## config.mk

```make
export PLATFORM = ihp-sg13g2
export DESIGN_NAME = dm_arbiter
export DESIGN_NICKNAME = d
export VERILOG_FILES = /design/src/rtl/dm_arbiter_pkg.sv /design/src/rtl/dm_clear_seq.sv /design/src/rtl/dm_arbiter.sv
export SDC_FILE = /design/constraint.sdc
export NUM_CORES = 1
export LEC_CHECK = 0
export CAP_MARGIN = 0
export CORE_MARGIN = 24
export CORE_UTILIZATION = 25
export DETAILED_ROUTE_END_ITERATION = 16
export DONT_BUFFER_PORTS = 1
export PLACE_DENSITY = 0.49
export SLEW_MARGIN = 20
export SYNTH_ARGS = -nofsm -noshare
export SYNTH_HDL_FRONTEND = slang
export SYNTH_HIERARCHICAL = 1
export SYNTH_SLANG_ARGS = --single-unit
```

## constraint.sdc

```tcl
create_clock -name clk -period 1.8 [get_ports clk]
set_input_delay 0.09 -clock clk [delete_from_list [all_inputs] [get_ports clk]]
set_output_delay 0.09 -clock clk [all_outputs]
set_load 0.005 [all_outputs]
```

## src/rtl/dm_arbiter_pkg.sv

```systemverilog
// Shared encodings for the data-memory arbiter: access width/sign codes,
// arbiter states, the store-log tag for non-CPU accesses, and the memory
// command bundle driven toward the data memory.
package dm_arbiter_pkg;

    localparam logic [2:0] DM_WORD = 3'd0;
    localparam logic [2:0] DM_HFWD = 3'd1;
    localparam logic [2:0] DM_BYTE = 3'd2;
    localparam logic [2:0] DM_USHW = 3'd3;
    localparam logic [2:0] DM_USBT = 3'd4;

    localparam logic [31:0] DMA_PC_DEFAULT = 32'hFFFF_FFFC;

    typedef enum logic {
        ARB_CLEAR = 1'b0,
        ARB_RUN   = 1'b1
    } arb_state_t;

    typedef struct packed {
        logic        we;
        logic [31:0] a;
        logic [2:0]  ctrl;
        logic [31:0] wd;
        logic [31:0] pc;
    } dm_cmd_t;

endpackage

```

## src/rtl/dm_clear_seq.sv

```systemverilog
// Post-reset zero-clear walker: steps a word counter across the whole data
// memory and presents the matching zero-write command.
module dm_clear_seq
    import dm_arbiter_pkg::*;
#(
    parameter int          ADDRBITS = 12,
    parameter logic [31:0] DMA_PC   = DMA_PC_DEFAULT
) (
    input  logic    clk,
    input  logic    reset,
    input  logic    active,
    output logic    done,
    output dm_cmd_t clr_cmd
);

    logic [ADDRBITS-1:0] clr_cnt;

    // Word counter; wraps to 0 on the last word so it is parked at 0 in RUN.
    always_ff @(posedge clk) begin
        if (reset) begin
            clr_cnt <= '0;
        end else if (active) begin
            clr_cnt <= clr_cnt + 1'b1;
        end
    end

    assign done = active && (clr_cnt == {ADDRBITS{1'b1}});

    // Zero-write of the current word, tagged with the non-CPU PC.
    always_comb begin
        clr_cmd      = '0;
        clr_cmd.we   = active;
        clr_cmd.a    = {{(30-ADDRBITS){1'b0}}, clr_cnt, 2'b00};
        clr_cmd.ctrl = DM_WORD;
        clr_cmd.wd   = 32'd0;
        clr_cmd.pc   = DMA_PC;
    end

endmodule

```

## src/rtl/dm_arbiter.sv

```systemverilog
// Data-memory arbiter: runs the post-reset clear, then grants the memory to
// the MEM stage or the DMA/debug port each cycle. CPU wins by default; after
// MAX_WAIT consecutive denied DMA cycles the DMA port preempts for one cycle.
//
//  state     | meaning
//  ----------+-----------------------------------------------------------
//  ARB_CLEAR | zero-writing every word; CPU stalled, DMA never granted
//  ARB_RUN   | per-cycle CPU/DMA arbitration with starvation guard
module dm_arbiter
    import dm_arbiter_pkg::*;
#(
    parameter int          ADDRBITS = 12,
    parameter int          MAX_WAIT = 4,
    parameter logic [31:0] DMA_PC   = DMA_PC_DEFAULT
) (
    input  logic        clk,
    input  logic        reset,
    input  logic        cpu_req,
    input  logic        cpu_we,
    input  logic [31:0] cpu_addr,
    input  logic [2:0]  cpu_ctrl,
    input  logic [31:0] cpu_wd,
    input  logic [31:0] cpu_pc,
    output logic [31:0] cpu_rd,
    output logic        cpu_stall,
    input  logic        dma_req,
    input  logic        dma_we,
    input  logic [31:0] dma_addr,
    input  logic [2:0]  dma_ctrl,
    input  logic [31:0] dma_wd,
    output logic        dma_gnt,
    output logic [31:0] dma_rd,
    output logic        dma_rvalid,
    output logic        dm_we,
    output logic [31:0] dm_a,
    output logic [2:0]  dm_ctrl,
    output logic [31:0] dm_wd,
    output logic [31:0] dm_pc,
    input  logic [31:0] dm_rd,
    output logic        clear_busy
);

    localparam int WAIT_W = $clog2(MAX_WAIT + 1);
    localparam logic [WAIT_W-1:0] WAIT_MAX = WAIT_W'(MAX_WAIT);

    arb_state_t        state, state_nxt;
    logic [WAIT_W-1:0] wait_cnt;
    logic              cpu_gnt;
    logic              clr_done;
    dm_cmd_t           clr_cmd;
    dm_cmd_t           cmd;

    dm_clear_seq #(
        .ADDRBITS (ADDRBITS),
        .DMA_PC   (DMA_PC)
    ) u_clear_seq (
        .clk     (clk),
        .reset   (reset),
        .active  (state == ARB_CLEAR),
        .done    (clr_done),
        .clr_cmd (clr_cmd)
    );

    // State register.
    always_ff @(posedge clk) begin
        if (reset) begin
            state <= ARB_CLEAR;
        end else begin
            state <= state_nxt;
        end
    end

    // Next state, grants and memory command mux.
    always_comb begin
        state_nxt  = state;
        dma_gnt    = 1'b0;
        cpu_gnt    = 1'b0;
        cpu_stall  = 1'b0;
        clear_busy = 1'b0;
        cmd        = '0;
        case (state)
            ARB_CLEAR: begin
                clear_busy = 1'b1;
                cpu_stall  = cpu_req;
                cmd        = clr_cmd;
                if (clr_done) begin
                    state_nxt = ARB_RUN;
                end
            end
            ARB_RUN: begin
                dma_gnt   = dma_req && (!cpu_req || (wait_cnt == WAIT_MAX));
                cpu_gnt   = cpu_req && !dma_gnt;
                cpu_stall = cpu_req && dma_gnt;
                if (dma_gnt) begin
                    cmd.we   = dma_we;
                    cmd.a    = dma_addr;
                    cmd.ctrl = dma_ctrl;
                    cmd.wd   = dma_wd;
                    cmd.pc   = DMA_PC;
                end else if (cpu_gnt) begin
                    cmd.we   = cpu_we;
                    cmd.a    = cpu_addr;
                    cmd.ctrl = cpu_ctrl;
                    cmd.wd   = cpu_wd;
                    cmd.pc   = cpu_pc;
                end
            end
            default: begin
                state_nxt = ARB_CLEAR;
            end
        endcase
    end

    assign dm_we   = cmd.we;
    assign dm_a    = cmd.a;
    assign dm_ctrl = cmd.ctrl;
    assign dm_wd   = cmd.wd;
    assign dm_pc   = cmd.pc;
    assign cpu_rd  = cpu_gnt ? dm_rd : 32'd0;

    // Starvation counter: counts denied DMA cycles, saturating at MAX_WAIT.
    always_ff @(posedge clk) begin
        if (reset) begin
            wait_cnt <= '0;
        end else if (state != ARB_RUN || dma_gnt || !dma_req) begin
            wait_cnt <= '0;
        end else if (wait_cnt != WAIT_MAX) begin
            wait_cnt <= wait_cnt + 1'b1;
        end
    end

    // DMA read return: capture memory data and pulse valid one cycle later.
    always_ff @(posedge clk) begin
        if (reset) begin
            dma_rd     <= 32'd0;
            dma_rvalid <= 1'b0;
        end else begin
            dma_rvalid <= dma_gnt && !dma_we;
            if (dma_gnt && !dma_we) begin
                dma_rd <= dm_rd;
            end
        end
    end

endmodule
```

==> flow_summary.html, run 1 <==
<table>
<tr><th>Metric</th><th>Value</th></tr>
<tr><th colspan="2">Synthesis</th></tr>
<tr><td>Seq cells post-synth</td><td>49</td></tr>
<tr><td>Dominant synthesized flop cell</td><td>dfrbpq_1</td></tr>
<tr><td>Simple-gate area share of the yosys netlist</td><td>20.8%</td></tr>
<tr><td>Share of synthesized area spent on multiplexers</td><td>8.29%</td></tr>
<tr><td>Yosys Warn Count</td><td>4</td></tr>
<tr><td>Top cells by instance count after synthesis</td><td>buf_1 (111), o21ai_1 (100), inv_1 (76)</td></tr>
<tr><td>Sequential fraction of the synthesis area</td><td>28.9%</td></tr>
<tr><td>Mapped Cells</td><td>690</td></tr>
<tr><td>Area contributors post-synth</td><td>dfrbpq_1 (29%), o21ai_1 (11%), buf_1 (9.7%), a22oi_1 (9.3%), mux2_1 (8.3%)</td></tr>
<tr><td>Synthesized area</td><td>8320 µm²</td></tr>
<tr><td>Post-Synthesis Mean Instance Area</td><td>12.1 µm²</td></tr>
<tr><td>Xor and xnor area share after synthesis</td><td>1.05%</td></tr>
<tr><td>Main combinational cell family by area after synthesis</td><td>compound AO/OA/AOI/OAI gates</td></tr>
<tr><td>Top-area cell type share of the netlist area</td><td>28.9%</td></tr>
<tr><td>Post-synth top area cell</td><td>dfrbpq_1</td></tr>
<tr><td>Number of distinct library cells after synthesis</td><td>32</td></tr>
<tr><td>Most repeated cell in the gate-level netlist after synthesis</td><td>buf_1</td></tr>
<tr><td>Post-synthesis compound-gate area fraction</td><td>20.8%</td></tr>
<tr><th colspan="2">Global routing</th></tr>
<tr><td>Layer with the highest usage after global routing</td><td>Metal2</td></tr>
<tr><td>Number of global-route vias before repair</td><td>4,306</td></tr>
<tr><td>GRT Metal4 Usage</td><td>0%</td></tr>
<tr><td>Congestion Overflow GR</td><td>0</td></tr>
<tr><td>Metal3 track demand over resource</td><td>11.5%</td></tr>
<tr><td>Global-route wire length before repair</td><td>35,800 µm</td></tr>
<tr><td>Largest net degree at the start of global routing</td><td>86</td></tr>
<tr><td>Global-route usage over all layers</td><td>6.17%</td></tr>
<tr><td>Metal2 track utilization from global routing</td><td>13.3%</td></tr>
<tr><td>Initial antenna violation count</td><td>0</td></tr>
<tr><th colspan="2">Place</th></tr>
<tr><td>Port-buffer cells</td><td>0</td></tr>
<tr><td>GPL Wtd Cong</td><td>0.650</td></tr>
<tr><td>Post-detailed-placement half-perimeter wirelength</td><td>22,000 µm</td></tr>
<tr><th colspan="2">Routing</th></tr>
<tr><td>Average via count per standard cell</td><td>5.39</td></tr>
<tr><td>Detailed-routing iteration count for the pre-antenna-repair pass</td><td>4</td></tr>
<tr><td>Remaining antenna violation count</td><td>0</td></tr>
<tr><td>Total Wirelength</td><td>25,400 µm</td></tr>
<tr><td>Final routed DRC violation total</td><td>0</td></tr>
<tr><td>Violation count after the first detailed-routing iteration</td><td>267</td></tr>
<tr><td>Post-detailed-route wirelength per cell</td><td>33.0 µm</td></tr>
<tr><td>Via count</td><td>4,148</td></tr>
<tr><th colspan="2">STA</th></tr>
<tr><td>Total negative setup slack</td><td>0 ns</td></tr>
<tr><td>Unrepaired setup endpoints after global routing</td><td>no</td></tr>
<tr><td>Transition time at the pin with the least slew margin</td><td>0.488 ns</td></tr>
<tr><td>Pins over their fanout limit</td><td>0</td></tr>
<tr><td>Final worst path period share</td><td>85.6%</td></tr>
<tr><td>Count of endpoints failing setup in the final report</td><td>0</td></tr>
<tr><td>Post-Route Hold Slack</td><td>-0.0216 ns</td></tr>
<tr><td>Final Hold Vio Count</td><td>6</td></tr>
<tr><td>Number of pins with negative max-slew slack in the final report</td><td>0</td></tr>
<tr><td>Time the worst path needs with I/O delays and setup</td><td>1.54 ns</td></tr>
<tr><td>Max Clock Freq</td><td>649 MHz</td></tr>
<tr><td>Normalized max-slew margin</td><td>80.5%</td></tr>
<tr><td>Max Clock Skew</td><td>0.00296 ns</td></tr>
<tr><th colspan="2">Floorplanning</th></tr>
<tr><td>Effective utilization at floorplan</td><td>25.7%</td></tr>
<tr><td>Number of top-level pins</td><td>372</td></tr>
<tr><td>Standard cell core area</td><td>32,400 µm²</td></tr>
<tr><td>Count of standard-cell rows</td><td>47</td></tr>
<tr><td>Die Ht</td><td>230 µm</td></tr>
<tr><td>Die Outline Area</td><td>53,100 µm²</td></tr>
<tr><td>Tap Count</td><td>0</td></tr>
<tr><td>Die width</td><td>230 µm</td></tr>
<tr><th colspan="2">Clock tree</th></tr>
<tr><td>Clock latency on the worst-skew pair</td><td>0.18 ns</td></tr>
<tr><td>Clock tree from TritonCTS</td><td>built</td></tr>
<tr><td>Clock sink count</td><td>49</td></tr>
<tr><td>CTS root buf</td><td>buf_8</td></tr>
<tr><td>Max Root-Sink Buffers</td><td>2</td></tr>
<tr><td>Hold buffer count at cts</td><td>0</td></tr>
<tr><td>CTS HTree Levels</td><td>3</td></tr>
<tr><td>Number of buffers created by CTS</td><td>9</td></tr>
<tr><td>Clock transition time at the flip-flop clock pins of the worst setup and hold paths</td><td>0.03 ns</td></tr>
<tr><th colspan="2">Worst hold path</th></tr>
<tr><td>Worst min path class</td><td>input port to register</td></tr>
<tr><th colspan="2">Critical path</th></tr>
<tr><td>Critical-path top delay cell</td><td>a221oi_1</td></tr>
<tr><td>Crit path max-delay family</td><td>compound AO/OA/AOI/OAI gates</td></tr>
<tr><td>Max Fanout on Critical Path</td><td>8</td></tr>
<tr><td>Critical path launch point</td><td>wait_cnt[0]</td></tr>
<tr><td>Cell chain of the critical path</td><td>nor2b_2, a221oi_1, buf_2, buf_1, o21ai_1</td></tr>
<tr><td>Largest incremental delay on the critical path</td><td>0.42 ns</td></tr>
<tr><td>Critical Path Source Type</td><td>register</td></tr>
<tr><td>WP data arrival</td><td>1.45 ns</td></tr>
<tr><td>Buffers and inverters on the worst path</td><td>2</td></tr>
<tr><td>Setup slack of the most critical reg-to-reg path</td><td>0.51 ns</td></tr>
<tr><td>Worst R2R Path Depth</td><td>5</td></tr>
<tr><td>Crit path capture type</td><td>output port</td></tr>
<tr><td>Required time worst endpoint</td><td>1.71 ns</td></tr>
<tr><td>FF-to-FF Start</td><td>state</td></tr>
<tr><td>R2r endpoint</td><td>dma_rd[18]</td></tr>
<tr><td>Classification of the worst setup path</td><td>register to output port</td></tr>
<tr><td>Stages on the worst setup path</td><td>5</td></tr>
<tr><td>End point of the critical path</td><td>dm_pc[27]</td></tr>
<tr><th colspan="2">Layout</th></tr>
<tr><td>Fraction of layout instances using a drive strength above 1</td><td>2.73%</td></tr>
<tr><td>Number of diodes added for antenna fixing</td><td>0</td></tr>
<tr><td>Area growth from synthesis to layout</td><td>6.13%</td></tr>
<tr><td>Total Nets Final</td><td>969</td></tr>
<tr><th colspan="2">Run</th></tr>
<tr><td>Max capacitance violation total</td><td>0</td></tr>
<tr><th colspan="2">Pwr</th></tr>
<tr><td>Pwr dens</td><td>266 nW/µm²</td></tr>
<tr><td>Leakage power total</td><td>1490 nW</td></tr>
<tr><td>Final total power</td><td>2.35 mW</td></tr>
<tr><td>Maximum VDD drop</td><td>0.00276 V</td></tr>
<tr><th colspan="2">Status</th></tr>
<tr><td>Violations in the final reports</td><td>hold timing</td></tr>
<tr><td>Status</td><td>complete, but fails checks</td></tr>
</table>
==> power by group <==
part           internal, mW  switching (mW)  total [mW]
logic                0.0641           0.110       0.174
clock network         0.380           0.307       0.688
registers              1.48         0.00537        1.48
total                  1.92           0.422        2.35
==> flip-flops by register name, indices dropped and copies added, names as in the netlist <==
name                 flops
dma_rd                  32
wait_cnt                 3
state                    1
dma_rvalid               1
u_clear_seq/clr_cnt     12
==> metal layers <==
| layer | routed length, µm | vias up |
|---|---|---|
| Metal1 | - | 2245 |
| Metal3 | 13400 | 44 |
| Metal4 | 200 | 0 |
| Metal5 | 0 | - |
| Metal2 | 11900 | 1859 |
==> stage by stage <==
stage               std cells  util, %  worst slack [ns]  area, µm²
finish                    770     27.3             0.259       8830
global route              770     27.3            0.0685       8830
CTS                       770     27.2            0.0667       8830
detailed placement        754     26.5             0.290       8570
global placement          754     26.5             0.322       8570
floorplan                 823        -             0.376       9290
==> cell type report <==
| cell class | count | area [µm²] |
|---|---|---|
| Timing Repair Buffer | 71 | 532 |
| Clock buffer | 9 | 212 |
| Inverter | 77 | 421 |
| Tie cell | 136 | 987 |
| Clock inverter | 7 | 38.1 |
| Fill cell | 2288 | 23600 |
| Sequential cell | 49 | 2400 |
| Multi-Input combinational cell | 421 | 4240 |
==> layout by cell type, fill, tap and decap left out, types with 9 or more instances in the layout <==
master and n:
tielo 57, tiehi 79, dfrbpq_1 49, and2_1 32
o21ai_1 100, a22oi_1 71, inv_1 83, nor2b_1 69
mux2_1 38, buf_1 65, buf_8 9, nand2_1 36
nor2_1 44
==> how the worst min path moves through the flow <==
stage	start	to	slack (ns)	depth (start not counted)
CTS	reset	u_clear_seq/clr_cnt[7]	0.009	1
global placement	reset	u_clear_seq/clr_cnt[7]	0.21	1
global route	reset	u_clear_seq/clr_cnt[7]	0.01	1
finish	reset	u_clear_seq/clr_cnt[7]	-0.02	1
detailed placement	reset	u_clear_seq/clr_cnt[7]	0.21	1
floorplan	dma_req	wait_cnt[0]	0.21	2
==> logic make-up (layout without fill, tap and decap cells) <==
| logic type | count (synthesis) | count (layout) |
|---|---|---|
| buf+inv | 217 | 164 |
| xor+xnor | 6 | 6 |
| mux | 38 | 38 |
| compound gates | 176 | 176 |
| other cells | 3 | 136 |
| simple gates | 201 | 201 |
| flops | 49 | 49 |
==> what timing repair did <==
| action | in CTS | in global routing |
|---|---|---|
| setup buffers | 0 | 0 |
| resized for setup | 0 | 1 |
| setup endpoints to repair | 0 | 18 |
Power figures use the tool's default switching activity.
==> run 2: changes to the inputs <==
--- a/config.mk
+++ b/config.mk
@@ -5,12 +5,14 @@
 export SDC_FILE = /design/constraint.sdc
 export NUM_CORES = 1
 export LEC_CHECK = 0
+export ABC_CLOCK_PERIOD_IN_PS = 1800
 export CAP_MARGIN = 0
+export CORE_ASPECT_RATIO = 1.2
 export CORE_MARGIN = 24
-export CORE_UTILIZATION = 25
+export CORE_UTILIZATION = 40
 export DETAILED_ROUTE_END_ITERATION = 16
 export DONT_BUFFER_PORTS = 1
-export PLACE_DENSITY = 0.49
+export PLACE_DENSITY = 0.66
 export SLEW_MARGIN = 20
 export SYNTH_ARGS = -nofsm -noshare
 export SYNTH_HDL_FRONTEND = slang
==> run 2 against run 1 <==
The flow still finishes with violations (hold timing). Clock-buffer cell count stayed put. Sequential power about the same. Global-route usage rose by 2.3 points. Largest cell class unchanged. Highest routed layer unchanged.
==> flow_summary.html, run 2 (synthesis results as in run 1) <==
<table>
<tr><th>Metric</th><th>Value</th></tr>
<tr><th colspan="2">Status</th></tr>
<tr><td>Status</td><td>complete, but fails checks</td></tr>
<tr><td>Violations in the final reports</td><td>hold timing</td></tr>
<tr><th colspan="2">STA</th></tr>
<tr><td>Final Hold Vio Count</td><td>3 (-3)</td></tr>
<tr><td>Total negative setup slack</td><td>0 ns (unchanged)</td></tr>
<tr><td>Max Clock Freq</td><td>650 MHz (+0.21%)</td></tr>
<tr><td>Pins over their fanout limit</td><td>0 (unchanged)</td></tr>
<tr><td>Unrepaired setup endpoints after global routing</td><td>no</td></tr>
<tr><td>Number of pins with negative max-slew slack in the final report</td><td>0 (unchanged)</td></tr>
<tr><td>Count of endpoints failing setup in the final report</td><td>0 (unchanged)</td></tr>
<tr><td>Final worst path period share</td><td>85.4% (-0.18 points)</td></tr>
<tr><td>Time the worst path needs with I/O delays and setup</td><td>1.54 ns (-0.00320 ns)</td></tr>
<tr><td>Max Clock Skew</td><td>0.00230 ns (-0.000654 ns)</td></tr>
<tr><td>Transition time at the pin with the least slew margin</td><td>0.369 ns (-0.119 ns)</td></tr>
<tr><td>Normalized max-slew margin</td><td>85.3% (+4.7 points)</td></tr>
<tr><td>Post-Route Hold Slack</td><td>-0.0152 ns (+0.00638 ns)</td></tr>
<tr><th colspan="2">Layout</th></tr>
<tr><td>FILL cells</td><td>1,328 (-42%)</td></tr>
<tr><td>Max reg flops</td><td>32 (unchanged)</td></tr>
<tr><td>Registers with the most flip-flops</td><td>dma_rd: 32 flops, u_clear_seq/clr_cnt: 12 flops, wait_cnt: 3 flops</td></tr>
<tr><td>Commonest non-fill, non-tap cell in the layout</td><td>o21ai_1</td></tr>
<tr><td>Area growth from synthesis to layout</td><td>5.39%</td></tr>
<tr><td>Fraction of layout instances using a drive strength above 1</td><td>2.49% (-0.23 points)</td></tr>
<tr><td>Number of diodes added for antenna fixing</td><td>0 (unchanged)</td></tr>
<tr><td>Top register by number of flip-flops</td><td>dma_rd</td></tr>
<tr><td>Finished Layout Cells</td><td>762 (-1.0%)</td></tr>
<tr><td>Total Nets Final</td><td>961 (-0.83%)</td></tr>
<tr><td>Highest-count cells in the layout ignoring fill and taps</td><td>o21ai_1 (100), inv_1 (83), tiehi (79)</td></tr>
<tr><th colspan="2">Worst hold path</th></tr>
<tr><td>Worst min path class</td><td>input port to register</td></tr>
<tr><th colspan="2">Floorplanning</th></tr>
<tr><td>Number of top-level pins</td><td>372 (unchanged)</td></tr>
<tr><td>Count of standard-cell rows</td><td>41 (-13%)</td></tr>
<tr><td>Tap Count</td><td>0 (unchanged)</td></tr>
<tr><td>Die width</td><td>180 µm (-22%)</td></tr>
<tr><td>Effective utilization at floorplan</td><td>40.8% (+15 points)</td></tr>
<tr><td>Standard cell core area</td><td>20,400 µm² (-37%)</td></tr>
<tr><td>Die Ht</td><td>206 µm (-11%)</td></tr>
<tr><td>Die Outline Area</td><td>37,000 µm² (-30%)</td></tr>
<tr><th colspan="2">Place</th></tr>
<tr><td>Post-detailed-placement half-perimeter wirelength</td><td>21,700 µm (-1.5%)</td></tr>
<tr><td>Port-buffer cells</td><td>0 (unchanged)</td></tr>
<tr><td>Placed Cells incl. Taps</td><td>745 (-1.2%)</td></tr>
<tr><td>GPL Wtd Cong</td><td>0.703 (+8.2%)</td></tr>
<tr><th colspan="2">Critical path</th></tr>
<tr><td>Critical Path Source Type</td><td>register</td></tr>
<tr><td>Classification of the worst setup path</td><td>register to output port</td></tr>
<tr><td>Required time worst endpoint</td><td>1.71 ns (about the same)</td></tr>
<tr><td>Crit path capture type</td><td>output port</td></tr>
<tr><td>WP data arrival</td><td>1.45 ns (about the same)</td></tr>
<tr><td>Max Fanout on Critical Path</td><td>8 (unchanged)</td></tr>
<tr><th colspan="2">Routing</th></tr>
<tr><td>Via count</td><td>4,335 (+4.5%)</td></tr>
<tr><td>Violation count after the first detailed-routing iteration</td><td>240 (-10%)</td></tr>
<tr><td>Final routed DRC violation total</td><td>0 (unchanged)</td></tr>
<tr><td>Post-detailed-route wirelength per cell</td><td>32.2 µm (-2.4%)</td></tr>
<tr><td>Remaining antenna violation count</td><td>0 (unchanged)</td></tr>
<tr><td>Total Wirelength</td><td>24,600 µm (-3.4%)</td></tr>
<tr><td>Detailed-routing iteration count for the pre-antenna-repair pass</td><td>4 (unchanged)</td></tr>
<tr><td>Average via count per standard cell</td><td>5.69 (+5.6%)</td></tr>
<tr><th colspan="2">Pwr</th></tr>
<tr><td>Leakage power total</td><td>746 nW (-50%)</td></tr>
<tr><td>Maximum VDD drop</td><td>0.00248 V (-10%)</td></tr>
<tr><td>Pwr dens</td><td>265 nW/µm² (-0.29%)</td></tr>
<tr><td>Final total power</td><td>2.32 mW (-0.98%)</td></tr>
<tr><th colspan="2">Clock tree</th></tr>
<tr><td>Clock transition time at the flip-flop clock pins of the worst setup and hold paths</td><td>0.03 ns (about the same)</td></tr>
<tr><td>Number of buffers created by CTS</td><td>9 (unchanged)</td></tr>
<tr><td>Clock latency on the worst-skew pair</td><td>0.17 ns (about the same)</td></tr>
<tr><td>Clock tree from TritonCTS</td><td>built</td></tr>
<tr><td>CTS root buf</td><td>buf_8</td></tr>
<tr><td>Resized Gates After CTS</td><td>0 (unchanged)</td></tr>
<tr><td>Clock sink count</td><td>49 (unchanged)</td></tr>
<tr><td>CTS HTree Levels</td><td>3 (unchanged)</td></tr>
<tr><td>Max Root-Sink Buffers</td><td>2 (unchanged)</td></tr>
<tr><th colspan="2">Global routing</th></tr>
<tr><td>Congestion Overflow GR</td><td>0 (unchanged)</td></tr>
<tr><td>Initial antenna violation count</td><td>0 (unchanged)</td></tr>
<tr><td>Largest net degree at the start of global routing</td><td>86 (unchanged)</td></tr>
<tr><td>Global-route wire length before repair</td><td>33,900 µm (-5.4%)</td></tr>
<tr><td>Global-route usage over all layers</td><td>8.46% (+2.3 points)</td></tr>
<tr><td>Number of global-route vias before repair</td><td>4,265 (-0.95%)</td></tr>
<tr><th colspan="2">Run</th></tr>
<tr><td>Max capacitance violation total</td><td>0 (unchanged)</td></tr>
</table>
## run 2: cell types whose count changed in the layout (fill, tap and decap cells not counted), sizes merged
| cell | before | now |
|---|---|---|
| buf | 80 | 71 |
| dlygate4sd3 | 0 | 1 |
## run 2: final timing paths
check	start	to	slack (ns)	cells after the start
worst max-delay path	state	dm_pc[10]	0.26	6
worst min-delay path	reset	u_clear_seq/clr_cnt[2]	-0.02	1
worst max register to register	wait_cnt[2]	dma_rd[11]	0.54	5
worst min register to register	wait_cnt[0]	wait_cnt[0]	0.32	1
## run 2: cell type report
type | count | area [µm²] | share of cell area [%]
flip-flops and latches | 49 | 2400 | 27.4
clock inverters | 7 | 38.1 | 0.435
multi-input cells | 421 | 4230 | 48.3
inverters | 77 | 421 | 4.80
clock buffers | 9 | 212 | 2.42
repair buffers | 63 | 475 | 5.42
tie cells | 136 | 987 | 11.3
## run 2: timing repair
item	4_1_cts	5_1_grt
hold endpoints to repair	0	4
setup buffers	0	0
hold buffers	0	1
## run 2: critical path: stages, from the launching register on
cell and delay [ns]:
dfrbpq_1 0.24, inv_2 0.07, buf_1 0.11, a221oi_1 0.26
buf_1 0.24, buf_1 0.21, o21ai_1 0.15
## run 2: routing by layer
layer   wire length (µm)  vias to the layer above  track usage, %  part of all wire [%]
Metal1                 -                     2222               -                     -
Metal2             11800                     1988            19.8                    48
Metal3             12100                      125            14.4                    49
Metal4               614                        0           0.146                   2.5
Metal5                 0                        -               0                     0
## run 2: stage by stage
stage	setup WS [ns]	instance area (µm²)	util, %	hold slack, ns
after CTS	0.243	8750	42.9	0.00813
after global routing	0.120	8770	43.0	0.0163
after global placement	0.473	8500	41.7	0.196
after detailed placement	0.447	8500	41.7	0.201
final	0.262	8770	43.0	-0.0152
after floorplan	0.376	9290	-	0.210
## run 2: power by group
group	switching (mW)	internal (mW)	total, mW
sequential	0.00592	1.48	1.49
combinational	0.110	0.0653	0.175
clock	0.283	0.380	0.663
==> run 3: changes to the inputs <==
--- a/config.mk
+++ b/config.mk
@@ -5,7 +5,7 @@
 export SDC_FILE = /design/constraint.sdc
 export NUM_CORES = 1
 export LEC_CHECK = 0
-export ABC_CLOCK_PERIOD_IN_PS = 1800
+export ABC_CLOCK_PERIOD_IN_PS = 1900
 export CAP_MARGIN = 0
 export CORE_ASPECT_RATIO = 1.2
 export CORE_MARGIN = 24
==> constraint.sdc (replaced) <==
create_clock -name clk -period 1.9 [get_ports clk]
set_input_delay 0.095 -clock clk [delete_from_list [all_inputs] [get_ports clk]]
set_output_delay 0.095 -clock clk [all_outputs]
set_load 0.005 [all_outputs]
==> run 3 against run 2 <==
The flow still finishes with violations (hold timing). Combinational power shrank 6%. Critical path type unchanged. Sequential power decreased by 5%. Sequential share of layout area about the same. Clock skew down 0.00064 ns. Power shrank 5.2%. First-iteration DRC count is 20% higher. Critical endpoint is now dm_a[11]. Die area unchanged.
==> flow_summary.html, run 3 (synthesis results as in run 1) <==
<table>
<tr><th>Metric</th><th>Value</th></tr>
<tr><th colspan="2">Critical path</th></tr>
<tr><td>End point of the critical path</td><td>dm_a[11]</td></tr>
<tr><td>Critical Path Source Type</td><td>register</td></tr>
<tr><td>Required time worst endpoint</td><td>1.80 ns (+0.09 ns)</td></tr>
<tr><td>R2r endpoint</td><td>dma_rd[22]</td></tr>
<tr><td>FF-to-FF Start</td><td>wait_cnt[2]</td></tr>
<tr><td>Worst R2R Path Depth</td><td>6 (+1)</td></tr>
<tr><td>Crit path capture type</td><td>output port</td></tr>
<tr><td>Critical path launch point</td><td>wait_cnt[2]</td></tr>
<tr><td>WP data arrival</td><td>1.45 ns (about the same)</td></tr>
<tr><td>Classification of the worst setup path</td><td>register to output port</td></tr>
<tr><td>Max Fanout on Critical Path</td><td>8 (unchanged)</td></tr>
<tr><td>Setup slack of the most critical reg-to-reg path</td><td>0.53 ns (about the same)</td></tr>
<tr><th colspan="2">STA</th></tr>
<tr><td>Max Clock Freq</td><td>646 MHz</td></tr>
<tr><td>Post-Route Hold Slack</td><td>-0.0112 ns (+0.00401 ns)</td></tr>
<tr><td>Pins over their fanout limit</td><td>0 (unchanged)</td></tr>
<tr><td>Count of endpoints failing setup in the final report</td><td>0 (unchanged)</td></tr>
<tr><td>Final worst path period share</td><td>81.5%</td></tr>
<tr><td>Number of pins with negative max-slew slack in the final report</td><td>0 (unchanged)</td></tr>
<tr><td>Total negative setup slack</td><td>0 ns (unchanged)</td></tr>
<tr><td>Transition time at the pin with the least slew margin</td><td>0.342 ns (-0.0274 ns)</td></tr>
<tr><td>Unrepaired setup endpoints after global routing</td><td>no</td></tr>
<tr><td>Time the worst path needs with I/O delays and setup</td><td>1.55 ns</td></tr>
<tr><td>Final Hold Vio Count</td><td>8 (+5)</td></tr>
<tr><td>Normalized max-slew margin</td><td>86.4% (+1.1 points)</td></tr>
<tr><td>Max Clock Skew</td><td>0.00166 ns (-0.000642 ns)</td></tr>
<tr><th colspan="2">Layout</th></tr>
<tr><td>Fraction of layout instances using a drive strength above 1</td><td>2.50% (+0.0066 points)</td></tr>
<tr><td>Number of diodes added for antenna fixing</td><td>0 (unchanged)</td></tr>
<tr><td>Area growth from synthesis to layout</td><td>5.30% (about the same)</td></tr>
<tr><td>Final core utilization</td><td>43.0% (about the same)</td></tr>
<tr><td>Highest-count cells in the layout ignoring fill and taps</td><td>o21ai_1 (100), inv_1 (83), tiehi (79)</td></tr>
<tr><td>Top register by number of flip-flops</td><td>dma_rd</td></tr>
<tr><td>Total Nets Final</td><td>959 (-0.21%)</td></tr>
<tr><td>Registers with the most flip-flops</td><td>dma_rd: 32 flops, u_clear_seq/clr_cnt: 12 flops, wait_cnt: 3 flops</td></tr>
<tr><td>Commonest non-fill, non-tap cell in the layout</td><td>o21ai_1</td></tr>
<tr><td>Layout Cell Area excl Fill</td><td>8760 µm² (about the same)</td></tr>
<tr><td>FILL cells</td><td>1,333 (+0.38%)</td></tr>
<tr><td>Max reg flops</td><td>32 (unchanged)</td></tr>
<tr><th colspan="2">Routing</th></tr>
<tr><td>Average via count per standard cell</td><td>5.65 (-0.69%)</td></tr>
<tr><td>Remaining antenna violation count</td><td>0 (unchanged)</td></tr>
<tr><td>Violation count after the first detailed-routing iteration</td><td>288 (+20%)</td></tr>
<tr><td>Via count</td><td>4,294 (-0.95%)</td></tr>
<tr><td>Detailed-routing iteration count for the pre-antenna-repair pass</td><td>4 (unchanged)</td></tr>
<tr><td>Post-detailed-route wirelength per cell</td><td>32.0 µm (-0.66%)</td></tr>
<tr><td>Total Wirelength</td><td>24,300 µm (-0.92%)</td></tr>
<tr><td>Final routed DRC violation total</td><td>0 (unchanged)</td></tr>
<tr><th colspan="2">Clock tree</th></tr>
<tr><td>Clock tree from TritonCTS</td><td>built</td></tr>
<tr><td>Number of buffers created by CTS</td><td>9 (unchanged)</td></tr>
<tr><td>Clock sink count</td><td>49 (unchanged)</td></tr>
<tr><td>Hold buffer count at cts</td><td>0 (unchanged)</td></tr>
<tr><td>Buffers inserted during post-CTS setup optimization</td><td>0 (unchanged)</td></tr>
<tr><td>Resized Gates After CTS</td><td>0 (unchanged)</td></tr>
<tr><td>CTS HTree Levels</td><td>3 (unchanged)</td></tr>
<tr><td>Clock transition time at the flip-flop clock pins of the worst setup and hold paths</td><td>0.03 ns (about the same)</td></tr>
<tr><td>Max Root-Sink Buffers</td><td>2 (unchanged)</td></tr>
<tr><td>Clock latency on the worst-skew pair</td><td>0.18 ns (about the same)</td></tr>
<tr><td>CTS root buf</td><td>buf_8</td></tr>
<tr><th colspan="2">Place</th></tr>
<tr><td>GPL Wtd Cong</td><td>0.694 (-1.4%)</td></tr>
<tr><td>Placed standard-cell area</td><td>8510 µm² (+0.11%)</td></tr>
<tr><td>Port-buffer cells</td><td>0 (unchanged)</td></tr>
<tr><td>Post-detailed-placement half-perimeter wirelength</td><td>21,400 µm (-1.3%)</td></tr>
<tr><th colspan="2">Pwr</th></tr>
<tr><td>Leakage power total</td><td>747 nW (+0.20%)</td></tr>
<tr><td>Maximum VDD drop</td><td>0.00213 V (-14%)</td></tr>
<tr><td>Pwr dens</td><td>251 nW/µm² (-5.1%)</td></tr>
<tr><th colspan="2">Floorplanning</th></tr>
<tr><td>Count of standard-cell rows</td><td>41 (unchanged)</td></tr>
<tr><td>Number of top-level pins</td><td>372 (unchanged)</td></tr>
<tr><td>Tap Count</td><td>0 (unchanged)</td></tr>
<tr><td>Standard cell core area</td><td>20,400 µm² (unchanged)</td></tr>
<tr><td>Die Ht</td><td>206 µm (unchanged)</td></tr>
<tr><td>Die width</td><td>180 µm (unchanged)</td></tr>
<tr><td>Die Outline Area</td><td>37,000 µm² (unchanged)</td></tr>
<tr><td>Effective utilization at floorplan</td><td>40.8% (unchanged)</td></tr>
<tr><th colspan="2">Global routing</th></tr>
<tr><td>Global-route wire length before repair</td><td>33,500 µm (-1.3%)</td></tr>
<tr><td>Number of global-route vias before repair</td><td>4,203 (-1.5%)</td></tr>
<tr><td>Largest net degree at the start of global routing</td><td>86 (unchanged)</td></tr>
<tr><td>Congestion Overflow GR</td><td>0 (unchanged)</td></tr>
<tr><td>Initial antenna violation count</td><td>0 (unchanged)</td></tr>
<tr><td>Global-route usage over all layers</td><td>8.37% (-0.086 points)</td></tr>
<tr><th colspan="2">Worst hold path</th></tr>
<tr><td>Worst min path class</td><td>input port to register</td></tr>
<tr><td>Hold Crit Start</td><td>reset</td></tr>
<tr><th colspan="2">Status</th></tr>
<tr><td>Status</td><td>complete, but fails checks</td></tr>
<tr><td>Violations in the final reports</td><td>hold timing</td></tr>
<tr><th colspan="2">Run</th></tr>
<tr><td>Max capacitance violation total</td><td>0 (unchanged)</td></tr>
</table>
run 3: metrics by stage:
step	std cells	hold WS (ns)	power (mW)	setup WS [ns]
floorplan	823	0.215	1.59	0.476
global placement	744	0.200	1.58	0.585
detailed placement	744	0.214	1.58	0.520
CTS	760	0.0132	2.22	0.314
global route	760	0.00448	2.29	0.176
finish	760	-0.0112	2.20	0.352
run 3: worst min-delay path by stage:
| stage | cells past startpoint | to |
|---|---|---|
| after floorplan | 2 | wait_cnt[0] |
| after global placement | 1 | u_clear_seq/clr_cnt[7] |
| after detailed placement | 1 | u_clear_seq/clr_cnt[0] |
| after CTS | 1 | u_clear_seq/clr_cnt[0] |
| after global routing | 1 | u_clear_seq/clr_cnt[0] |
| final | 1 | u_clear_seq/clr_cnt[0] |
run 3: cell type report:
type | count | area, µm² | share of cell area [%]
Clock buffer | 9 | 212 | 2.42
Clock inverter | 7 | 38.1 | 0.435
Inverter | 77 | 421 | 4.80
Multi-Input combinational cell | 421 | 4230 | 48.3
Sequential cell | 49 | 2400 | 27.4
Tie cell | 136 | 987 | 11.3
Timing Repair Buffer | 61 | 468 | 5.34
run 3: critical path, stage by stage (launching register included):
cell and delay, ns:
dfrbpq_1 0.18, nor2b_2 0.10, a22oi_1 0.15, or2_1 0.21, buf_4 0.16, buf_1 0.14
buf_1 0.19, o21ai_1 0.13
run 3: power by group:
part           internal [mW]  total, mW  switching (mW)
registers               1.40       1.41         0.00485
logic                 0.0607      0.165           0.104
clock network          0.360      0.632           0.271
total                   1.82       2.20           0.380
run 3: routing by layer:
layer / global-route usage, % / routed length (µm) / part of all wire [%] / vias to the layer above
Metal5: 0 / 0 / 0 / -
Metal4: 0 / 426 / 1.7 / 0
Metal3: 14.2 / 12100 / 50 / 114
Metal2: 19.8 / 11800 / 48 / 1965
Metal1: - / - / - / 2215
